`config.mk`:
```
export PLATFORM = ihp-sg13g2
export DESIGN_NAME = rename_stage_flat
export DESIGN_NICKNAME = d
export VERILOG_FILES = /design/src/rtl/rename_stage_if.sv /design/src/rtl/rename_stage.sv /design/src/flat_wrapper.sv
export SDC_FILE = /design/constraint.sdc
export NUM_CORES = 1
export LEC_CHECK = 0
export ABC_AREA = 1
export BUFFER_PORTS_ARGS = -buffer_cell sg13g2_buf_2
export CAP_MARGIN = 40
export CORE_MARGIN = 20
export CORE_UTILIZATION = 50
export DETAILED_ROUTE_END_ITERATION = 8
export GPL_ROUTABILITY_DRIVEN = 0
export HOLD_SLACK_MARGIN = 0.12
export PLACE_DENSITY_LB_ADDON = 0.2
export SLEW_MARGIN = 25
export SYNTH_ARGS = -nofsm -noshare
export SYNTH_HDL_FRONTEND = slang
export SYNTH_SLANG_ARGS = --single-unit
```
`constraint.sdc`:
```
create_clock -name clk -period 3.07 [get_ports clk]
set_input_delay 0.307 -clock clk [delete_from_list [all_inputs] [get_ports clk]]
set_output_delay 0.307 -clock clk [all_outputs]
set_load 0.05 [all_outputs]
```
`src/rtl/rename_stage_if.sv`:
```
// Decode-side, retire-side and issue-side signals of the rename stage.
// The master drives decode and retire inputs; the slave (rename_stage) drives the renamed outputs.
interface rename_stage_if #(
  parameter int unsigned NUM_TAGS      = 64,
  parameter int unsigned NUM_TAGS_LOG2 = $clog2(NUM_TAGS)
);
  logic                     stall_in;
  logic                     in_valid;
  logic [3:0]               in_op;
  logic [4:0]               in_rd;
  logic [4:0]               in_rs1;
  logic [4:0]               in_rs2;
  logic                     in_use_imm;
  logic [31:0]              in_imm;
  logic                     retire_valid;
  logic [NUM_TAGS_LOG2-1:0] retire_tag_old;

  logic                     out_valid;
  logic [3:0]               out_op;
  logic [31:0]              out_imm;
  logic [NUM_TAGS_LOG2-1:0] out_tag_rd;
  logic [NUM_TAGS_LOG2-1:0] out_tag_rs1;
  logic [NUM_TAGS_LOG2-1:0] out_tag_rs2;
  logic [NUM_TAGS_LOG2-1:0] out_tag_old_rd;
  logic                     rename_stall;
  logic [NUM_TAGS_LOG2:0]   free_count;

  modport master (
    output stall_in, in_valid, in_op, in_rd, in_rs1, in_rs2, in_use_imm, in_imm,
           retire_valid, retire_tag_old,
    input  out_valid, out_op, out_imm, out_tag_rd, out_tag_rs1, out_tag_rs2, out_tag_old_rd,
           rename_stall, free_count
  );

  modport slave (
    input  stall_in, in_valid, in_op, in_rd, in_rs1, in_rs2, in_use_imm, in_imm,
           retire_valid, retire_tag_old,
    output out_valid, out_op, out_imm, out_tag_rd, out_tag_rs1, out_tag_rs2, out_tag_old_rd,
           rename_stall, free_count
  );
endinterface

```
`src/rtl/rename_stage.sv`:
```
// Register rename: RAT lookup/update, circular free list of physical tags, and a
// registered output stage feeding the issue queue. Tag 0 is permanently x0.
module rename_stage #(
  parameter int unsigned NUM_TAGS      = 64,
  parameter int unsigned NUM_TAGS_LOG2 = $clog2(NUM_TAGS),
  parameter int unsigned ARCH_REGS     = 32
) (
  input logic           clk,
  input logic           rst,
  rename_stage_if.slave bus
);
  localparam int unsigned TW = NUM_TAGS_LOG2;
  localparam int unsigned CW = NUM_TAGS_LOG2 + 1;
  localparam int unsigned InitFree = NUM_TAGS - ARCH_REGS;
  localparam logic [CW-1:0] FullCount = CW'(NUM_TAGS);

  logic [TW-1:0] rat_q [ARCH_REGS];
  logic [TW-1:0] fl_q [NUM_TAGS];
  logic [TW-1:0] head_q, tail_q;
  logic [CW-1:0] count_q, count_d;

  logic          out_valid_q;
  logic [3:0]    out_op_q;
  logic [31:0]   out_imm_q;
  logic [TW-1:0] out_tag_rd_q, out_tag_rs1_q, out_tag_rs2_q, out_tag_old_rd_q;

  logic          need_alloc, stall, accept, pop, push;
  logic [TW-1:0] src1_tag, src2_tag, old_rd_tag, head_tag;

  always_comb begin
    need_alloc = bus.in_valid & (bus.in_rd != 5'd0);
    // Same-cycle retire deliberately does not bypass into allocation.
    stall      = bus.stall_in | (need_alloc & (count_q == '0));
    accept     = bus.in_valid & ~stall;
    pop        = accept & need_alloc;
    push       = bus.retire_valid & (bus.retire_tag_old != '0) & (count_q != FullCount);
    src1_tag   = rat_q[bus.in_rs1];
    src2_tag   = (bus.in_use_imm || bus.in_rs2 == 5'd0) ? '0 : rat_q[bus.in_rs2];
    old_rd_tag = rat_q[bus.in_rd];
    head_tag   = fl_q[head_q];
    count_d    = count_q;
    unique case ({push, pop})
      2'b10:   count_d = count_q + 1'b1;
      2'b01:   count_d = count_q - 1'b1;
      default: count_d = count_q;
    endcase
  end

  always_ff @(posedge clk) begin
    if (rst) begin
      for (int i = 0; i < int'(ARCH_REGS); i++) begin
        rat_q[i] <= TW'(i);
      end
      for (int i = 0; i < int'(NUM_TAGS); i++) begin
        fl_q[i] <= (i < int'(InitFree)) ? TW'(i + int'(ARCH_REGS)) : '0;
      end
      head_q  <= '0;
      tail_q  <= TW'(InitFree);
      count_q <= CW'(InitFree);
    end else begin
      if (pop) begin
        rat_q[bus.in_rd] <= head_tag;
        head_q           <= head_q + 1'b1;
      end
      if (push) begin
        fl_q[tail_q] <= bus.retire_tag_old;
        tail_q       <= tail_q + 1'b1;
      end
      count_q <= count_d;
    end
  end

  always_ff @(posedge clk) begin
    if (rst) begin
      out_valid_q      <= 1'b0;
      out_op_q         <= '0;
      out_imm_q        <= '0;
      out_tag_rd_q     <= '0;
      out_tag_rs1_q    <= '0;
      out_tag_rs2_q    <= '0;
      out_tag_old_rd_q <= '0;
    end else if (!bus.stall_in) begin
      out_valid_q <= accept;
      if (accept) begin
        out_op_q         <= bus.in_op;
        out_imm_q        <= bus.in_imm;
        out_tag_rs1_q    <= src1_tag;
        out_tag_rs2_q    <= src2_tag;
        out_tag_rd_q     <= need_alloc ? head_tag : '0;
        out_tag_old_rd_q <= need_alloc ? old_rd_tag : '0;
      end
    end
  end

  assign bus.out_valid      = out_valid_q;
  assign bus.out_op         = out_op_q;
  assign bus.out_imm        = out_imm_q;
  assign bus.out_tag_rd     = out_tag_rd_q;
  assign bus.out_tag_rs1    = out_tag_rs1_q;
  assign bus.out_tag_rs2    = out_tag_rs2_q;
  assign bus.out_tag_old_rd = out_tag_old_rd_q;
  assign bus.rename_stall   = stall;
  assign bus.free_count     = count_q;
endmodule

```
`src/flat_wrapper.sv`:
```
// flat-port wrapper written by rule: the top's interface ports become plain ports
module rename_stage_flat 
#(
  parameter int unsigned NUM_TAGS      = 64,
  parameter int unsigned NUM_TAGS_LOG2 = $clog2(NUM_TAGS),
  parameter int unsigned ARCH_REGS     = 32
)
  (clk, rst, bus_stall_in, bus_in_valid, bus_in_op, bus_in_rd, bus_in_rs1, bus_in_rs2, bus_in_use_imm, bus_in_imm, bus_retire_valid, bus_retire_tag_old, bus_out_valid, bus_out_op, bus_out_imm, bus_out_tag_rd, bus_out_tag_rs1, bus_out_tag_rs2, bus_out_tag_old_rd, bus_rename_stall, bus_free_count);
  rename_stage_if #(.NUM_TAGS(NUM_TAGS), .NUM_TAGS_LOG2(NUM_TAGS_LOG2)) bus_i ();
  input logic clk;
  input logic rst;
  input wire logic [$bits(bus_i.stall_in)-1:0] bus_stall_in;
  input wire logic [$bits(bus_i.in_valid)-1:0] bus_in_valid;
  input wire logic [$bits(bus_i.in_op)-1:0] bus_in_op;
  input wire logic [$bits(bus_i.in_rd)-1:0] bus_in_rd;
  input wire logic [$bits(bus_i.in_rs1)-1:0] bus_in_rs1;
  input wire logic [$bits(bus_i.in_rs2)-1:0] bus_in_rs2;
  input wire logic [$bits(bus_i.in_use_imm)-1:0] bus_in_use_imm;
  input wire logic [$bits(bus_i.in_imm)-1:0] bus_in_imm;
  input wire logic [$bits(bus_i.retire_valid)-1:0] bus_retire_valid;
  input wire logic [$bits(bus_i.retire_tag_old)-1:0] bus_retire_tag_old;
  output wire logic [$bits(bus_i.out_valid)-1:0] bus_out_valid;
  output wire logic [$bits(bus_i.out_op)-1:0] bus_out_op;
  output wire logic [$bits(bus_i.out_imm)-1:0] bus_out_imm;
  output wire logic [$bits(bus_i.out_tag_rd)-1:0] bus_out_tag_rd;
  output wire logic [$bits(bus_i.out_tag_rs1)-1:0] bus_out_tag_rs1;
  output wire logic [$bits(bus_i.out_tag_rs2)-1:0] bus_out_tag_rs2;
  output wire logic [$bits(bus_i.out_tag_old_rd)-1:0] bus_out_tag_old_rd;
  output wire logic [$bits(bus_i.rename_stall)-1:0] bus_rename_stall;
  output wire logic [$bits(bus_i.free_count)-1:0] bus_free_count;
  assign bus_i.stall_in = bus_stall_in;
  assign bus_i.in_valid = bus_in_valid;
  assign bus_i.in_op = bus_in_op;
  assign bus_i.in_rd = bus_in_rd;
  assign bus_i.in_rs1 = bus_in_rs1;
  assign bus_i.in_rs2 = bus_in_rs2;
  assign bus_i.in_use_imm = bus_in_use_imm;
  assign bus_i.in_imm = bus_in_imm;
  assign bus_i.retire_valid = bus_retire_valid;
  assign bus_i.retire_tag_old = bus_retire_tag_old;
  assign bus_out_valid = bus_i.out_valid;
  assign bus_out_op = bus_i.out_op;
  assign bus_out_imm = bus_i.out_imm;
  assign bus_out_tag_rd = bus_i.out_tag_rd;
  assign bus_out_tag_rs1 = bus_i.out_tag_rs1;
  assign bus_out_tag_rs2 = bus_i.out_tag_rs2;
  assign bus_out_tag_old_rd = bus_i.out_tag_old_rd;
  assign bus_rename_stall = bus_i.rename_stall;
  assign bus_free_count = bus_i.free_count;
  rename_stage #(.NUM_TAGS(NUM_TAGS), .NUM_TAGS_LOG2(NUM_TAGS_LOG2), .ARCH_REGS(ARCH_REGS)) u_core (.clk(clk), .rst(rst), .bus(bus_i));
endmodule
```
==> results.toml <==
[worst_setup_path]
cp_top_family = "buffers and inverters"
timing.rr.end = "u_core.rat_q[30][4]$_SDFFCE_PN1P_"
max_stage_delay_ns = 0.36
required_ns = 3.28
critPathMostFrequentCell = "buf_1"
arrival_ns = 2.96
cp-start-kind = "flop"
crit_buf_inv = 6
cp-end-kind = "flop"
rr_worst_depth = 15
cp_max_fo = 8
critical_path_class = "flop to flop"
crit_slowest_cell = "dfrbpq_1"
path_cells = "buf_2 > buf_1 > buf_1 > buf_1 > a21oi_1 > o21ai_1 > o21ai_1 > o21ai_1 > a21oi_1 > nand3b_1 > nand3_1 > nand2_1 > inv_1 > buf_1 > a22oi_1"
r2r_setup_slack_ns = 0.32

[clock_tree]
clkTransAtPathRegs_ns = 0.03
cts_resized = 0
cts_root_buf = "buf_16"
cts_inserted_buffers = 99
cts_setup_buffers = 0
cts_tree = "done"
clk_path_buf_depth = 3
clock_latency_ns = 0.35
cts.sinks = 656
htreeDepth = 4
holdBufCountCts = 38

[power]
power.switching_mw = 3.66
power.internal_mw = 17.0
p_leak_nw = 3510
ir_drop_v = 0.0197
pwr-share-seq = 0.551
powerDensity_mw_per_mm2 = 276
fin_total_pwr_mw = 20.6
p_clk_frac = 0.388
p_sw_frac = 0.177
p_comb_frac = 0.061

[timing]
setup_violations = 0
drv_fanout = 1
skew_ns = 0.0128
tns_ns = 0
hold_violations = 0
finalMaxSlewViolations = 0
slew_headroom = 0.547
worst_pin_slew_ns = 1.14
max_freq_mhz = 364
fin_crit_ns = 2.75
rsz0062_at_grt = "false"
finalCritPeriodShare = 0.896

[drt]
viasPerCell = 6.25
routed.top_layer = "Metal5"
wl_um = 161000
vias = 32963
wl_metal3_um = 77300
drt_first_pass_iters = 5
drc_errors = 0
metal2_length_um = 73500
route.metal4.wl_um = 9740
first_iter_violations = 2486
postRouteAntennaNets = 0
wl_per_cell_um = 30.6

[floorplanning]
die-area_mm2 = 0.157
n_tap_cell = 0
ios = 132
core_area_mm2 = 0.125
start_util = 0.506
die_w_um = 396
rows = 93
die_h_um = 396

[min_path]
whs_endpoint = "u_core.fl_q[14][0]$_SDFFCE_PN0P_"
hold_class = "primary input to flop"
hold_start = "bus_retire_tag_old[0]"
hold_path_depth = 3

[status]
violations = "fanout limit"
status = "finished with violations"

[placed_design]
io_buffer_count = 131
dp.final_hpwl_um = 125000

[flow_run]
drv_cap = 0

[global_route]
grt_max_degree = 17
grt_pass1_vias = 32451
grtUsageTotal = 0.131
antenna_found_initial = 0
grt_overflow_total = 0
grt_pass1_wl_um = 237000

[logic_synthesis]
syn_inst = 4260
synth.area.top_cells = "dfrbpq_1 51%, o21ai_1 10%, nand2_1 6.5%"
yosys_warnings = 1
ys_types = 33
yosysMostFrequentCell = "o21ai_1"
synthFlopType = "dfrbpq_1"
avgSynthCellArea_um2 = 14.8
ys_seq_area_frac = 0.508
syn-cell-area_mm2 = 0.0632
synth_top_area_frac = 0.508
synth_common_cells = "707 x o21ai_1, 656 x dfrbpq_1, 563 x nand2_1"
ys_ff_latch = 656
synth_top_cell_by_area = "dfrbpq_1"

[final_layout]
fin_nets = 5329
diodes = 0
fillCellCount = 6748
areaGrowthSynthToFinish_pct = 18.1
drive_gt1_frac = 0.0853
flip-flops by register name (all words and copies together), names as in the netlist, named ones only:
name	count
u_core.bus.out_tag_rs1	6
u_core.rat_q	186
u_core.bus.out_op	4
u_core.bus.out_tag_rd	6
u_core.bus.free_count	7
u_core.bus.out_tag_old_rd	6
u_core.bus.out_valid	1
u_core.tail_q	6
u_core.fl_q	384
u_core.bus.out_imm	32
u_core.bus.out_tag_rs2	6
u_core.head_q	6
layout make-up:
| type | count | area [um^2] | share of cell area |
|---|---|---|---|
| Tie cell | 656 | 4760 | 0.0637 |
| Timing Repair Buffer | 562 | 4680 | 0.0627 |
| Clock buffer | 113 | 5130 | 0.0686 |
| Sequential cell | 656 | 32100 | 0.430 |
| Inverter | 590 | 3330 | 0.0445 |
| Multi-Input combinational cell | 2701 | 24700 | 0.330 |
worst reg2reg max path, stage by stage, from the launching register on:
cell and delay (ns):
dfrbpq_1 0.36, buf_2 0.22, buf_1 0.15, buf_1 0.14, buf_1 0.16, a21oi_1 0.09, o21ai_1 0.05, o21ai_1 0.06
o21ai_1 0.10, a21oi_1 0.05, nand3b_1 0.13, nand3_1 0.11, nand2_1 0.28, inv_1 0.35, buf_1 0.26, a22oi_1 0.10
cell usage in the layout (no fill, tap or decap):
master / n
a21o_1: 23
a21oi_1: 447
a21oi_2: 1
a221oi_1: 29
a22oi_1: 338
and2_1: 2
and3_1: 1
buf_1: 380
buf_16: 113
buf_2: 144
dfrbpq_1: 656
dlygate4sd3_1: 38
inv_1: 539
inv_2: 45
inv_4: 6
mux2_1: 17
nand2_1: 563
nand2_2: 8
nand2b_1: 51
nand2b_2: 2
nand3_1: 160
nand3b_1: 7
nand4_1: 6
nor2_1: 131
nor2_2: 126
nor2b_1: 16
nor2b_2: 1
nor3_1: 40
nor3_2: 4
nor4_1: 13
o21ai_1: 707
tiehi: 656
xnor2_1: 8
power groups by stage:
stage	Clock [mW]	Sequential, mW	Combinational [mW]
floorplan	0	11.5	0.711
global placement	0	11.5	1.19
detailed placement	0	11.5	1.19
CTS	8.02	11.4	1.23
global route	8.33	11.4	1.37
finish	8.01	11.4	1.26
metrics by stage:
step	hold slack, ns	setup slack, ns	util	std cells	area (um^2)
finish	0.242	0.320	0.598	5278	74700
global route	0.166	0.150	0.598	5278	74700
CTS	0.188	0.388	0.598	5278	74700
detailed placement	0.279	0.407	0.552	5127	68900
global placement	0.275	0.463	0.552	5127	68900
floorplan	0.257	1.46	-	4915	68000
routing by layer:
layer   up-vias  GRT usage
Metal3     1383      0.231
Metal2    15263      0.292
Metal5        -    0.00140
Metal4       76    0.00567
Metal1    16241          -
how the worst max path moves through the flow:
stage	cells past startpoint	slack, ns	to
6_report	15	0.32	u_core.rat_q[30][4]$_SDFFCE_PN1P_
5_1_grt	15	0.15	u_core.rat_q[24][4]$_SDFFCE_PN1P_
4_1_cts	15	0.39	u_core.rat_q[27][4]$_SDFFCE_PN1P_
3_5_place_dp	15	0.41	u_core.rat_q[27][4]$_SDFFCE_PN1P_
3_3_place_gp	15	0.46	u_core.rat_q[27][4]$_SDFFCE_PN1P_
2_1_floorplan	16	1.46	u_core.bus.free_count[6]$_SDFFE_PP0P_
kinds of logic after synthesis:
logic type,count (synthesis),share of synthesized area
AOI/OAI and AO/OA,1545,0.235
xor gates and xnor gates,8,0.00184
muxes,17,0.00488
and+or+nand+nor,1131,0.148
buffers and inverters,902,0.102
other,1,0.000115
DFF,656,0.508
Power figures use the tool's default switching activity.
